`src/rtl/fetch_unit_pkg.sv`:
```
// fetch_unit_pkg
// Shared widths, instruction-length codes and the fetch FSM state type for
// the 6502 fetch unit, its bus interface and the opcode length decoder.
package fetch_unit_pkg;

  localparam int REG_WIDTH     = 8;   // data / opcode width
  localparam int ADDR_WIDTH    = 16;  // memory address width
  localparam int OPERAND_WIDTH = 16;  // {hi, lo} operand bytes

  // Instruction length in bytes (1..3); 0 is never produced.
  typedef logic [1:0] len_t;
  localparam len_t LEN_1 = 2'd1;
  localparam len_t LEN_2 = 2'd2;
  localparam len_t LEN_3 = 2'd3;

  typedef enum logic [2:0] {
    ST_IDLE,     // after reset, waiting for the first pc_load
    ST_ISSUE,    // one-cycle read strobe for PC + byte_idx
    ST_WAIT,     // counting memory latency
    ST_CAPTURE,  // file the returned byte
    ST_PRESENT,  // instruction_ready held until instruction_done
    ST_GAP       // one idle cycle so ready shows a fresh rising edge
  } fetch_state_t;

endpackage

```
`src/rtl/fetch_unit_if.sv`:
```
// fetch_unit_if
// Bundles the memory read port and the decoder handshake of the fetch unit.
//   mem_addr/mem_re     fetch -> memory   read address and one-cycle strobe
//   mem_rdata           memory -> fetch   read data, MEM_LATENCY cycles later
//   instruction_out     fetch -> decoder  opcode
//   operand             fetch -> decoder  {hi, lo}, unused bytes 0
//   addr_out            fetch -> decoder  address of the opcode byte
//   instruction_ready   fetch -> decoder  instruction valid, held until done
//   illegal             fetch -> decoder  opcode outside the supported set
//   instruction_done    decoder -> fetch  decoder finished the instruction
// modport master: the fetch unit; modport slave: memory + decoder side.
interface fetch_unit_if;
  import fetch_unit_pkg::*;

  logic [ADDR_WIDTH-1:0]    mem_addr;
  logic                     mem_re;
  logic [REG_WIDTH-1:0]     mem_rdata;
  logic [REG_WIDTH-1:0]     instruction_out;
  logic [OPERAND_WIDTH-1:0] operand;
  logic [ADDR_WIDTH-1:0]    addr_out;
  logic                     instruction_ready;
  logic                     illegal;
  logic                     instruction_done;

  modport master (
    output mem_addr, mem_re,
    input  mem_rdata,
    output instruction_out, operand, addr_out, instruction_ready, illegal,
    input  instruction_done
  );

  modport slave (
    input  mem_addr, mem_re,
    output mem_rdata,
    input  instruction_out, operand, addr_out, instruction_ready, illegal,
    output instruction_done
  );

endinterface

```
`src/rtl/fetch_unit_op_length.sv`:
```
// fetch_unit_op_length
// Combinational 6502 opcode (aaabbbcc) -> instruction length and illegal flag.
//   opcode   in   REG_WIDTH  opcode byte
//   len      out  2          instruction length in bytes (1..3)
//   illegal  out  1          set for cc=11 opcodes, which this core rejects
module fetch_unit_op_length
  import fetch_unit_pkg::*;
(
  input  logic [REG_WIDTH-1:0] opcode,
  output len_t                 len,
  output logic                 illegal
);

  logic [2:0] bbb;
  assign bbb = opcode[4:2];

  always_comb begin
    len     = LEN_2;
    illegal = 1'b0;
    case (opcode[1:0])
      2'b01: begin
        // ALU group: abs, abs,Y and abs,X carry a 16-bit address.
        if (bbb == 3'b011 || bbb == 3'b110 || bbb == 3'b111) len = LEN_3;
      end
      2'b11: begin
        len     = LEN_1;
        illegal = 1'b1;
      end
      default: begin
        case (bbb)
          3'b000: begin
            // BRK/RTI/RTS are implied; JSR takes an absolute address.
            if (opcode == 8'h00 || opcode == 8'h40 || opcode == 8'h60) len = LEN_1;
            else if (opcode == 8'h20)                                  len = LEN_3;
            else                                                       len = LEN_2;
          end
          3'b010, 3'b110: len = LEN_1;
          3'b011, 3'b111: len = LEN_3;
          default:        len = LEN_2;
        endcase
      end
    endcase
  end

endmodule

```
`src/rtl/fetch_unit.sv`:
```
// fetch_unit
// 6502 instruction fetch sequencer: reads the opcode at PC and its 0-2
// operand bytes, presents {opcode, operand, addr} to the decoder and holds it
// until instruction_done, then advances PC and fetches the next instruction.
//   clk            in   single clock, posedge
//   reset          in   synchronous, active-high; wins over everything
//   pc_load        in   load PC and restart fetching; aborts a fetch in flight
//   pc_load_value  in   new PC
//   pc             out  PC of the current / next sequential instruction
//   bus            fetch_unit_if.master: memory read port + decoder handshake
// MEM_LATENCY: cycles from mem_re to valid mem_rdata, 1..4.
module fetch_unit
  import fetch_unit_pkg::*;
#(
  parameter int MEM_LATENCY = 1
) (
  input  logic                  clk,
  input  logic                  reset,
  input  logic                  pc_load,
  input  logic [ADDR_WIDTH-1:0] pc_load_value,
  output logic [ADDR_WIDTH-1:0] pc,
  fetch_unit_if.master          bus
);

  localparam logic [1:0] LAT_LAST = 2'(MEM_LATENCY - 1);

  fetch_state_t             state_reg, state_next;
  logic [ADDR_WIDTH-1:0]    pc_reg;
  logic [1:0]               byte_idx_reg;
  logic [1:0]               lat_cnt_reg;
  logic [REG_WIDTH-1:0]     byte_reg;
  logic [REG_WIDTH-1:0]     instr_reg;
  logic [OPERAND_WIDTH-1:0] operand_reg;
  logic [ADDR_WIDTH-1:0]    addr_reg;
  len_t                     len_reg;
  logic                     illegal_reg;

  logic mem_re;
  logic ready;
  len_t op_len;
  logic op_illegal;
  len_t total_len;
  logic last_byte;

  // Decodes the byte just captured; only used while byte_idx is 0.
  fetch_unit_op_length u_op_length (
    .opcode  (byte_reg),
    .len     (op_len),
    .illegal (op_illegal)
  );

  // While capturing the opcode the length comes straight from the decoder,
  // afterwards from the latched copy.
  assign total_len = (byte_idx_reg == 2'd0) ? op_len : len_reg;
  assign last_byte = (byte_idx_reg + 2'd1) == total_len;

  always_ff @(posedge clk) begin
    if (reset) state_reg <= ST_IDLE;
    else       state_reg <= state_next;
  end

  always_comb begin
    state_next = state_reg;
    mem_re     = 1'b0;
    ready      = 1'b0;
    case (state_reg)
      ST_IDLE:    state_next = ST_IDLE;
      ST_ISSUE: begin
        mem_re     = 1'b1;
        state_next = ST_WAIT;
      end
      ST_WAIT:    if (lat_cnt_reg == LAT_LAST) state_next = ST_CAPTURE;
      ST_CAPTURE: state_next = last_byte ? ST_PRESENT : ST_ISSUE;
      ST_PRESENT: begin
        ready = 1'b1;
        if (bus.instruction_done) state_next = ST_GAP;
      end
      ST_GAP:     state_next = ST_ISSUE;
      default:    state_next = ST_IDLE;
    endcase
    // A load restarts fetching from any state, including a done handshake.
    if (pc_load) state_next = ST_ISSUE;
  end

  always_ff @(posedge clk) begin
    if (reset) begin
      pc_reg       <= '0;
      byte_idx_reg <= '0;
      lat_cnt_reg  <= '0;
      byte_reg     <= '0;
      instr_reg    <= '0;
      operand_reg  <= '0;
      addr_reg     <= '0;
      len_reg      <= LEN_1;
      illegal_reg  <= 1'b0;
    end else if (pc_load) begin
      pc_reg       <= pc_load_value;
      byte_idx_reg <= '0;
      lat_cnt_reg  <= '0;
    end else begin
      case (state_reg)
        ST_ISSUE: lat_cnt_reg <= '0;
        ST_WAIT: begin
          if (lat_cnt_reg == LAT_LAST) byte_reg    <= bus.mem_rdata;
          else                         lat_cnt_reg <= lat_cnt_reg + 2'd1;
        end
        ST_CAPTURE: begin
          if (byte_idx_reg == 2'd0) begin
            instr_reg   <= byte_reg;
            len_reg     <= op_len;
            illegal_reg <= op_illegal;
            addr_reg    <= pc_reg;
            operand_reg <= '0;
          end else if (byte_idx_reg == 2'd1) begin
            operand_reg <= {8'h00, byte_reg};
          end else begin
            operand_reg[15:8] <= byte_reg;
          end
          byte_idx_reg <= last_byte ? 2'd0 : byte_idx_reg + 2'd1;
        end
        ST_PRESENT: begin
          if (bus.instruction_done) pc_reg <= pc_reg + ADDR_WIDTH'(len_reg);
        end
        default: ;
      endcase
    end
  end

  assign pc                    = pc_reg;
  assign bus.mem_re            = mem_re;
  assign bus.mem_addr          = mem_re ? pc_reg + ADDR_WIDTH'(byte_idx_reg) : '0;
  assign bus.instruction_out   = instr_reg;
  assign bus.operand           = operand_reg;
  assign bus.addr_out          = addr_reg;
  assign bus.illegal           = illegal_reg;
  assign bus.instruction_ready = ready;

endmodule

```
`src/flat_wrapper.sv`:
```
// flat-port wrapper written by rule: the top's interface ports become plain ports
module fetch_unit_flat import fetch_unit_pkg::*;
#(
  parameter int MEM_LATENCY = 1
)
  (clk, reset, pc_load, pc_load_value, pc, bus_mem_addr, bus_mem_re, bus_mem_rdata, bus_instruction_out, bus_operand, bus_addr_out, bus_instruction_ready, bus_illegal, bus_instruction_done);
  fetch_unit_if bus_i ();
  input  logic clk;
  input  logic reset;
  input  logic pc_load;
  input  logic [ADDR_WIDTH-1:0] pc_load_value;
  output logic [ADDR_WIDTH-1:0] pc;
  output wire logic [$bits(bus_i.mem_addr)-1:0] bus_mem_addr;
  output wire logic [$bits(bus_i.mem_re)-1:0] bus_mem_re;
  input wire logic [$bits(bus_i.mem_rdata)-1:0] bus_mem_rdata;
  output wire logic [$bits(bus_i.instruction_out)-1:0] bus_instruction_out;
  output wire logic [$bits(bus_i.operand)-1:0] bus_operand;
  output wire logic [$bits(bus_i.addr_out)-1:0] bus_addr_out;
  output wire logic [$bits(bus_i.instruction_ready)-1:0] bus_instruction_ready;
  output wire logic [$bits(bus_i.illegal)-1:0] bus_illegal;
  input wire logic [$bits(bus_i.instruction_done)-1:0] bus_instruction_done;
  assign bus_mem_addr = bus_i.mem_addr;
  assign bus_mem_re = bus_i.mem_re;
  assign bus_i.mem_rdata = bus_mem_rdata;
  assign bus_instruction_out = bus_i.instruction_out;
  assign bus_operand = bus_i.operand;
  assign bus_addr_out = bus_i.addr_out;
  assign bus_instruction_ready = bus_i.instruction_ready;
  assign bus_illegal = bus_i.illegal;
  assign bus_i.instruction_done = bus_instruction_done;
  fetch_unit #(.MEM_LATENCY(MEM_LATENCY)) u_core (.clk(clk), .reset(reset), .pc_load(pc_load), .pc_load_value(pc_load_value), .pc(pc), .bus(bus_i));
endmodule
```
`config.mk`:
```
export PLATFORM = ihp-sg13g2
export DESIGN_NAME = fetch_unit_flat
export DESIGN_NICKNAME = d
export VERILOG_FILES = /design/src/rtl/fetch_unit_pkg.sv /design/src/rtl/fetch_unit_if.sv /design/src/rtl/fetch_unit_op_length.sv /design/src/rtl/fetch_unit.sv /design/src/flat_wrapper.sv
export SDC_FILE = /design/constraint.sdc
export NUM_CORES = 1
export LEC_CHECK = 0
export BUFFER_PORTS_ARGS = -buffer_cell sg13g2_buf_2
export CAP_MARGIN = 20
export CORE_ASPECT_RATIO = 0.6
export CORE_MARGIN = 20
export CORE_UTILIZATION = 56
export DETAILED_ROUTE_END_ITERATION = 8
export PLACE_DENSITY = 0.87
export SYNTH_ARGS = -nofsm -noshare
export SYNTH_HDL_FRONTEND = slang
export SYNTH_SLANG_ARGS = --single-unit
```
`constraint.sdc`:
```
create_clock -name clk -period 1.6 [get_ports clk]
set_clock_uncertainty 0.15 [all_clocks]
set_input_delay 0 -clock clk [delete_from_list [all_inputs] [get_ports clk]]
set_output_delay 0 -clock clk [all_outputs]
set_load 0.005 [all_outputs]
```
# == Word level (Yosys, flattened, before mapping) ==
# Index checks and enable logic that the tools add are counted.
# word_totals
output_inout_bits,75
in_bits,28
latchBits,0
rom_bits,0
reg_bits,74
elab_cells,85
n_memories,0
mem_bits_rw,0
# op_classes
n_mul,0
shift,0
n_eq_ne,21
n_reduce_logical,23
n_mux,24
n_addsub,4
order_cmp,0
bitwise,1
div_mod_pow,0
# ops
op,count
$mux W16,5
$add A16 B2 Y16,2
$eq A8 B7 Y1 const B,2
$mux W8,2
$pmux W3 S5,1
$eq A3 B2 Y1 const B,4
$eq A3 B3 Y1 const B,4
$reduce_and A2 Y1,5
$mux W3,3
$reduce_and A3 Y1,3
$eq A8 B6 Y1 const B,1
$logic_not A8 Y1,1
$mux W2,4
$pmux W2 S2,2
$reduce_bool A2 Y1,4
$mux W1,6
$pmux W2 S3,1
$reduce_or A2 Y1,3
$add A2 B1 Y2 const B,2
$eq A2 B1 Y1 const B,2
$logic_not A2 Y1,2
$logic_or A1 B1 Y1,4
$ne A2 B2 Y1 const B,2
$eq A3 B1 Y1 const B,1
other kinds (7),7

# == Logic depth before layout (Yosys ltp) ==
# Gate-level depths: netlist of run 1.
# logic_depth
word_depth,11
mapped_depth,9
ltp_nobuf,5

# == By module ==
# A second synthesis of run 1 with hierarchy kept.
# unflattened
hier_cells,487
hier_area_um2,7506.1
# modules_own_cells
module,cells_each,seq_area_each_um2,n_inst,area_per_inst_um2
fetch_unit,477,3625.2,1,7397.2
fetch_unit_op_length,10,0.0,1,108.9

# == Least setup slack after synthesis of run 1 ==
# OpenSTA, ideal clock, no wires.
# synth_path
path_type,register to register
startpoint,reg u_core.pc_reg[6] (netlist: u_core.pc[6])
endpoint,reg u_core.pc_reg[14] (netlist: u_core.pc[14])
setup_time_ns,0.129
setup_slack_ns,0.269
t_arrival_ns,1.052
required_time_ns,1.321
n_path_buf,2
period_less_slack_ns,1.331
path_stages_with_launch,8
path_cell_list,dfrbpq_1 buf_4 and4_1 buf_1 nand4_1 nor4_1 mux2_1 nor3_1
# synth_between
elab_chain_cells,4
# synth_rtl
element,line_no,source
from (decl),fetch_unit.sv:28,logic [ADDR_WIDTH-1:0] pc_reg;
from (signal assigned),fetch_unit.sv:97,pc_reg <= pc_load_value;
from (signal assigned),fetch_unit.sv:122,if (bus.instruction_done) pc_reg <= pc_reg + ADDR_WIDTH'(len_reg);
$add A16 B2 Y16,fetch_unit.sv:122,
$mux W16,fetch_unit.sv:122,
$mux W16,fetch_unit.sv:101,case (state_reg)
$mux W16,fetch_unit.sv:96,end else if (pc_load) begin
# No other way between the ends. The select of a mux whose other input is x is not followed.
# A chain may end at the register's enable or synchronous reset.

# == Worst setup path after layout of run 1 ==
# layout_path
startpoint,reg u_core.pc_reg[4] (netlist: u_core.pc[4])
endpoint,out bus_mem_addr[10]
# layout_between
elab_chain_cells,2
# layout_rtl
element,line_no,source
$add A16 B2 Y16,fetch_unit.sv:131,assign bus.mem_addr = mem_re ? pc_reg + ADDR_WIDTH'(byte_idx_reg) : '0;
$mux W16,fetch_unit.sv:131,
to (decl),flat_wrapper.sv:13,output wire logic [$bits(bus_i.mem_addr)-1:0] bus_mem_addr;
# No other way between the ends.

==> results of run 1 <==
final cells by class:
| cell class | instances | area (µm²) | share of cell area |
|---|---|---|---|
| flip-flops and latches | 74 | 3640 | 0.338 |
| multi-input cells | 372 | 3640 | 0.338 |
| repair buffers | 213 | 2050 | 0.191 |
| clock buffers | 17 | 749 | 0.0697 |
| tie cells | 74 | 537 | 0.0499 |
| inverters | 19 | 105 | 0.00978 |
| clock inverters | 6 | 32.7 | 0.00304 |
timing repair:
action	CTS	global route
hold buffers	31	0
pin swaps	4	2
setup endpoints to repair	8	24
resized for setup	3	14
endpoints found under the hold margin	41	0
setup buffers	7	10
per-stage QoR:
step	setup slack (ps)	cells
finish	22.0	775
global route	-43.2	775
CTS	-5.83	765
detailed placement	73.6	704
global placement	137	704
floorplan	269	597
synthesized netlist by cell type:
library cell,count,area (µm²)
dfrbpq_1,74,3630
inv_1,18,98.0
a21oi_1,57,517
xnor2_1,13,189
nand2_1,72,523
nor3_2,1,16.3
o21ai_1,17,154
mux2_1,14,254
buf_16,1,45.4
a21oi_2,1,14.5
tiehi,1,7.26
buf_4,9,131
nand3b_1,1,12.7
a221oi_1,3,43.5
a21o_1,3,38.1
nand4_1,11,120
nor2b_1,6,54.4
buf_8,7,165
or2_1,4,36.3
or3_1,3,38.1
inv_2,1,7.26
nor4_1,15,163
nor3_1,22,200
nor4_2,2,43.5
buf_1,27,196
and4_1,5,72.6
nor2b_2,1,12.7
nand2b_1,7,63.5
and3_1,4,50.8
buf_2,14,127
a22oi_1,5,54.2
nor2_2,2,21.8
and2_1,14,127
nor2_1,52,377
nand3_1,25,227
xor2_1,12,174
kinds of logic (layout without fill, tap and decap cells):
| logic type | count (synthesis) | after routing |
|---|---|---|
| xor+xnor | 25 | 25 |
| flops | 74 | 74 |
| buf+inv | 77 | 255 |
| mux | 14 | 14 |
| other cells | 1 | 74 |
| simple gates | 247 | 247 |
| compound gates | 86 | 86 |
power groups by stage:
stage / clock network, mW / logic (mW) / registers (mW)
final: 2.14 / 0.334 / 2.57
after global routing: 2.25 / 0.363 / 2.57
after CTS: 2.17 / 0.311 / 2.57
after detailed placement: 0 / 0.262 / 2.59
after global placement: 0 / 0.254 / 2.59
after floorplan: 0 / 0.181 / 2.57
worst reg2reg max path: stages, from the launching register on:
cell,delay (ps)
dfrbpq_1,220
nor2b_2,150
nand3_1,140
buf_2,170
nor4_1,270
mux2_1,230
nor3_1,90
layer usage:
| metal | global-route usage | vias up | wire, µm |
|---|---|---|---|
| Metal1 | - | 2240 | - |
| Metal2 | 0.264 | 2101 | 10100 |
| Metal3 | 0.173 | 256 | 9240 |
| Metal4 | 0.00500 | 2 | 1390 |
| Metal5 | 0 | - | 47 |
worst paths after layout:
path / to
setup / recovery: bus_mem_addr[10]
hold / removal: u_core.pc[11]$_SDFFE_PP0P_
setup reg to reg: u_core.pc[11]$_SDFFE_PP0P_
hold reg to reg: u_core.bus.instruction_out[2]$_SDFFE_PP0P_
==> results.cfg, run 1 <==
[logic_synthesis]
yosysSeqAreaShare = 0.453
syn_area_mm2 = 0.00800
synth_compound_area_frac = 0.103
yosys_warnings = 1
post_synth_mux_area_share = 0.0318
yosys_register_bits = 74
synthSimpleGateAreaFrac = 0.270
synth_comb_area_leader = simple AND/OR/NAND/NOR gates
postSynthCellCount = 524
synth_cell_types = 36
syn_area_per_cell_um2 = 15.3
synth_xor_area_frac = 0.0454

[setup_path]
crit_chain = nand3_1 > nor4_2 > buf_2 > nand4_1 > xor2_1 > nor2_2 > buf_2
worst-path-stages = 7
cp_max_fo = 6
path_buf_inv = 2
regToRegStartpoint = u_core.state_reg[2]$_SDFFE_PP0P_
worst_setup_path_startpoint = u_core.pc[4]$_SDFFE_PP0P_
worst_path_most_repeated_cell = buf_2
endpoint_kind = output port
crit_family = simple AND/OR/NAND/NOR gates
required_ps = 1450
rr_worst_depth = 6
slowest_delay_ps = 220
critical_path_class = flop to output port
r2r_setup_slack_ps = 50
worstPathArrival_ps = 1430
cpMaxStageDelayCell = dfrbpq_2
worst_setup_path_start_kind = flop

[cts]
htreeDepth = 4
cts_tree = built
cts.sinks = 74
numCtsBuffers = 17
clk_latency_ps = 300
cts_buffer_depth = 2
clk_pin_slew_worst_paths_ps = 30
clockRootBuffer = buf_8

[global_routing]
grt_pass1_vias = 4561
antenna_found_initial = 0
grt_pass1_wl_um = 31400
grt_overflow = 0
grt_start_max_net_pins = 17
grt.total_usage = 0.108

[sta]
holdWs_ps = 110
maxSlewHeadroom = 0.876
fin_crit_ps = 1580
hold_violations = 0
worstMarginPinSlew_ps = 310
fmax_mhz = 634
slew_viol_final = 0
min_period_over_period = 0.986
setup_viol = 0
drv_fanout = 1
rsz0062_at_grt = true
tns_ps = 0

[pwr]
power_frac_clock = 0.424
seqPwrFrac = 0.509
p_total_mw = 5.05
ir_drop_v = 0.00607
p_sw_frac = 0.168
internal_power_mw = 4.20
p_switching_uw = 847
static-leakage-power_nw = 254
p_per_area_mw_per_mm2 = 469
p_comb_frac = 0.066

[finish]
fillers = 510
n_antenna_cell = 0
area_delta_synth_final_pct = 34.5
finalInstanceArea_mm2 = 0.0108
nets = 799
final_common_cell = buf_2
layout-drive-gt1-share = 0.196
post-route-util = 0.803
final_cell_mix = buf_2, tiehi, nand2_1, buf_1, dfrbpq_1

[routing]
antenna_left = 0
drt_iter0_drc = 355
drtPass1Iterations = 4
dr_total_vias = 4599
viasPerCell = 5.93
wl_per_cell_um = 26.8
drc = 0
route.final.wire_length_um = 20700

[hold_path]
hold_path_depth = 4
min-delay-start = pc_load_value[11]
hp-class = input port to flop

[floorplan]
dieArea_mm2 = 0.0258
n_tap_cell = 0
io-pin-count = 103
dieHeight_um = 133
core-area_mm2 = 0.0134
initial_core_util = 0.597
die_width_um = 194
rows = 23

[placed_design]
post_dp_cell_area_mm2 = 0.00926
port_buffers = 102
dp_hpwl_um = 15000
gp_congestion = 0.510

[outcome]
violations = fanout limit
status = finished with violations

[run]
drv_cap = 0
Note: power is estimated with default switching activity, not from simulation.
==> inputs of run 2 (changes only) <==
Settings changed: CORE_MARGIN 20 to unset, RECOVER_POWER set to 100, SLEW_MARGIN set to 20.
==> run 2 against run 1 <==
  * The flow finishes with violations (fanout limit, setup timing)
  * Worst hold slack better by 13 ps
  * Highest routed layer unchanged
  * Clock-buffer cell count stayed put
  * First-iteration DRC count is 4.8% higher
  * Critical path depth stayed put
  * Largest cell class unchanged
==> results.cfg, run 2 (same netlist as run 1, synthesis figures left out) <==
[routing]
wl_per_cell_um = 26.1
drt_iter0_drc = 372
dr_wl_metal3_um = 8930
wl_metal2_um = 10000
wl_metal4_um = 1110
viasPerCell = 5.87
drc = 0
drtPass1Iterations = 4
route.final.wire_length_um = 20100
antenna_left = 0
dr_total_vias = 4528

[setup_path]
critical_path_class = flop to flop
rr_worst_depth = 7
worst_path_most_repeated_cell = buf_1
worstPathArrival_ps = 1640
worst_setup_path_start_kind = flop
crit_chain = a22oi_1 > or2_1 > buf_1 > buf_1 > nor4_1 > xnor2_1 > a21oi_1
cpMaxStageDelayCell = dfrbpq_1
slowest_delay_ps = 280
required_ps = 1620
cp_max_fo = 8
endpoint_kind = flop

[floorplan]
core-area_mm2 = 0.0139
initial_core_util = 0.574
io-pin-count = 103
rows = 24
dieArea_mm2 = 0.0242
n_tap_cell = 0
die_width_um = 189
dieHeight_um = 128

[cts]
clk_latency_ps = 290
numCtsBuffers = 17
cts_buffer_depth = 2
htreeDepth = 4
cts.sinks = 74
cts_tree = built
clockRootBuffer = buf_8
clk_pin_slew_worst_paths_ps = 30

[sta]
maxSlewHeadroom = 0.875
setup_viol = 1
tns_ps = -20.9
fmax_mhz = 617
fin_crit_ps = 1620
drv_fanout = 1
setup_ws_ps = -20.9
hold_violations = 0
min_period_over_period = 1.01
worstMarginPinSlew_ps = 313
slew_viol_final = 0
rsz0062_at_grt = true

[placed_design]
place_ws_ps = 76.4
port_buffers = 102
gp_congestion = 0.503
post-place-cells = 702
dp_hpwl_um = 14800

[pwr]
static-leakage-power_nw = 277
ir_drop_v = 0.00814
p_per_area_mw_per_mm2 = 474

[finish]
fillers = 621
final_common_cell = buf_1
nets = 796
post-route-util = 0.763
n_antenna_cell = 0
layout-drive-gt1-share = 0.123
final_cell_mix = buf_1, tiehi, nand2_1
area_delta_synth_final_pct = 32.8
layoutNonFillerInstCount = 772

[outcome]
status = finished with violations
violations = fanout limit, setup timing

[global_routing]
grt_pass1_wl_um = 30200
grt_overflow = 0
grt_pass1_vias = 4432
antenna_found_initial = 0
grt.total_usage = 0.110
grt_start_max_net_pins = 17

[hold_path]
hp-class = input port to flop
hold_path_depth = 4

[run]
drv_cap = 0
==> run 2: final timing paths <==
check,start,slack [ps],to
min reg2reg,u_core.bus.addr_out[11]$_SDFFE_PP0P_,140,u_core.bus.addr_out[11]$_SDFFE_PP0P_
max,u_core.len_reg[1]$_SDFFE_PP0P_,-20,u_core.pc[7]$_SDFFE_PP0P_
max reg2reg,u_core.len_reg[1]$_SDFFE_PP0P_,-20,u_core.pc[7]$_SDFFE_PP0P_
min,pc_load_value[12],120,u_core.pc[12]$_SDFFE_PP0P_
==> run 2: metrics by stage <==
stage / hold WS, ps / total power, mW / instance area [µm²]
global placement: 26.0 / 2.84 / 9250
CTS: 94.9 / 5.03 / 10600
floorplan: -40.1 / 2.76 / 8530
global route: 109 / 5.16 / 10600
finish: 124 / 5.04 / 10600
detailed placement: 38.3 / 2.85 / 9250
==> run 2: final cells by class <==
class	count	area, µm²	area share
tie	74	537	0.0505
clock buffer	17	749	0.0705
inverter	19	105	0.00990
sequential	74	3640	0.342
clock inverter	6	32.7	0.00307
timing repair buffer	210	1940	0.183
multi-input combinational	372	3620	0.341
==> run 2: routing by layer <==
layer,share of wire,global-route usage
Metal3,0.44,0.172
Metal5,0.0020,0
Metal2,0.50,0.279
Metal4,0.055,0.00483
==> run 2: repair_timing <==
| item | CTS | global route |
|---|---|---|
| hold endpoints to repair | 35 | 0 |
| resized for setup | 4 | 15 |
| endpoints found under the setup margin | 8 | 17 |
| setup buffers | 5 | 12 |
| pin swaps | 2 | 10 |
| hold buffers | 30 | 0 |
==> run 2: power breakdown <==
group	internal, mW	switching [mW]
clock network	1.50	0.633
registers	2.54	0.0306
logic	0.151	0.176
==> run 2: critical path: cells and delay by family, from the launching register on <==
family                    cells  cell delay, ps
AOI/OAI and AO/OA             2             200
DFF                           1             280
and+or+nand+nor               2             390
xor gates and xnor gates      1             160
buffers and inverters         2             320
==> inputs of run 3 (changes only) <==
Settings changed: ABC_AREA set to 1, CORE_UTILIZATION 56 to 54, CTS_CLUSTER_SIZE set to 8, SLEW_MARGIN 20 to unset.
==> run 3 against run 2 <==
  * The run still ends with fanout limit, setup timing unresolved
  * Synthesized area is 12% lower
  * Global-route usage is 1.6 points higher
  * Routed wire length is 15% higher
  * Critical endpoint is now bus_mem_addr[15]
==> results.cfg, run 3 <==
[setup_path]
worstPathArrival_ps = 1670
crit_chain = xor2_1 > nand2_1 > o21ai_1 > nand2_1 > inv_2 > nand2_2 > nor3_2 > nand2_2 > xnor2_1 > nor2_2 > buf_2
rr_worst_depth = 8
cp_max_fo = 4
endpoint_kind = output port
r2r_setup_slack_ps = -100
path_buf_inv = 2
critical_path_class = flop to output port
required_ps = 1450
worst_setup_path_start_kind = flop
worst-path-stages = 11
slowest_delay_ps = 210
crit_family = simple AND/OR/NAND/NOR gates
cpMaxStageDelayCell = dfrbpq_2

[global_routing]
grt.total_usage = 0.126
grt_pass1_wl_um = 32000
antenna_found_initial = 0
grt_pass1_vias = 4444
grt_start_max_net_pins = 17
grt_overflow = 0

[placed_design]
port_buffers = 102
post_dp_cell_area_mm2 = 0.00859
gp_congestion = 0.527
dp_hpwl_um = 14000

[sta]
fmax_mhz = 549
tns_ps = -1620
drv_fanout = 1
setup_viol = 15
setup_ws_ps = -220
hold_violations = 0
rsz0062_at_grt = true
maxSlewHeadroom = 0.896
slew_viol_final = 0
worstMarginPinSlew_ps = 260
min_period_over_period = 1.14
fin_crit_ps = 1820

[routing]
drc = 0
dr_total_vias = 4819
drtPass1Iterations = 5
viasPerCell = 6.41
wl_per_cell_um = 30.7
drt_iter0_drc = 502
route.final.wire_length_um = 23100
antenna_left = 0

[floorplan]
n_tap_cell = 0
die_width_um = 182
core-area_mm2 = 0.0122
initial_core_util = 0.576
rows = 22
io-pin-count = 103
dieHeight_um = 123
dieArea_mm2 = 0.0224

[finish]
fillers = 418
layout-drive-gt1-share = 0.215
post-route-util = 0.836
final_cell_mix = buf_1, buf_2, a21oi_1
regArea_mm2 = 0.00364
area_delta_synth_final_pct = 45.1
finalInstanceArea_mm2 = 0.0102
multiInputGateArea_mm2 = 0.00298
nets = 776
n_antenna_cell = 0
final_common_cell = buf_1

[logic_synthesis]
yosysMostFrequentCell = a21oi_1
postSynthCellCount = 475
synth.area.top_cells = dfrbpq_1, a21oi_1, o21ai_1
synth_top_area_share = 0.517
synthFlopType = dfrbpq_1
yosys_warnings = 1
yosysSeqAreaShare = 0.517
synth_top_cell_by_area = dfrbpq_1
synthTopCellsByCount = a21oi_1, dfrbpq_1, nand2_1, o21ai_1, inv_1
syn_area_mm2 = 0.00701
synth_cell_types = 27
syn_area_per_cell_um2 = 14.8
yosys_register_bits = 74

[cts]
cts_tree = built
clockRootBuffer = buf_8
clk_latency_ps = 310
numCtsBuffers = 17
cts_buffer_depth = 2
cts.sinks = 74
clk_pin_slew_worst_paths_ps = 30
htreeDepth = 4

[outcome]
violations = fanout limit, setup timing
status = finished with violations

[pwr]
p_per_area_mw_per_mm2 = 500
p_total_mw = 5.08
static-leakage-power_nw = 214
ir_drop_v = 0.0138

[run]
drv_cap = 0

[hold_path]
hp-class = input port to flop
hold_path_depth = 3
-- run 3: layout make-up --
type | count | area share
flip-flops and latches | 74 | 0.358
multi-input cells | 320 | 0.293
repair buffers | 204 | 0.187
clock buffers | 17 | 0.0737
tie cells | 74 | 0.0528
inverters | 57 | 0.0323
clock inverters | 6 | 0.00321
-- run 3: metrics by stage --
step | setup slack (ps) | std cells | hold slack, ps
detailed placement | 72.5 | 672 | 40.4
floorplan | 254 | 548 | -9.01
finish | -220 | 752 | 104
CTS | -57.1 | 738 | 97.6
global placement | 177 | 672 | 37.1
global route | -295 | 752 | 84.4
-- run 3: path summary, 6_finish.rpt --
path	from	to
worst max-delay path	u_core.byte_idx_reg[1]$_SDFFE_PP0P_	bus_mem_addr[15]
worst min-delay path	reset	u_core.pc[3]$_SDFFE_PP0P_
worst max register to register	u_core.pc[6]$_SDFFE_PP0P_	u_core.pc[15]$_SDFFE_PP0P_
worst min register to register	u_core.bus.operand[11]$_SDFFE_PP0P_	u_core.bus.operand[11]$_SDFFE_PP0P_
-- run 3: cell families after synthesis --
family                    count (synthesis)  synth area share
AOI/OAI and AO/OA                       147             0.194
xor gates and xnor gates                  9            0.0186
buffers and inverters                    80            0.0750
DFF                                      74             0.517
other                                     1           0.00103
and+or+nand+nor                         164             0.194
-- run 3: tightest hold or removal path, delay by kind of cell --
family	cells	cell delay, ps
compound gates	1	50
buf+inv	2	480
-- run 3: power by group --
part,internal [mW],switching (mW)
registers,2.55,0.0310
logic,0.133,0.188
clock network,1.51,0.675
total,4.19,0.894
-- run 3: layer usage --
layer   wire [µm]  part of all wire  vias to the layer above  track usage
Metal1          -                 -                     2125            -
Metal2      10000              0.43                     2190        0.308
Metal3       9790              0.42                      467        0.194
Metal4       3080              0.13                       37       0.0166
Metal5        233             0.010                        -            0
-- run 3: what timing repair did --
action / CTS / global route
gates resized for setup: 21 / 34
pin swaps: 8 / 12
hold buffers: 27 / 0
hold endpoints to repair: 40 / 0
setup buffers: 16 / 15
setup endpoints to repair: 11 / 46
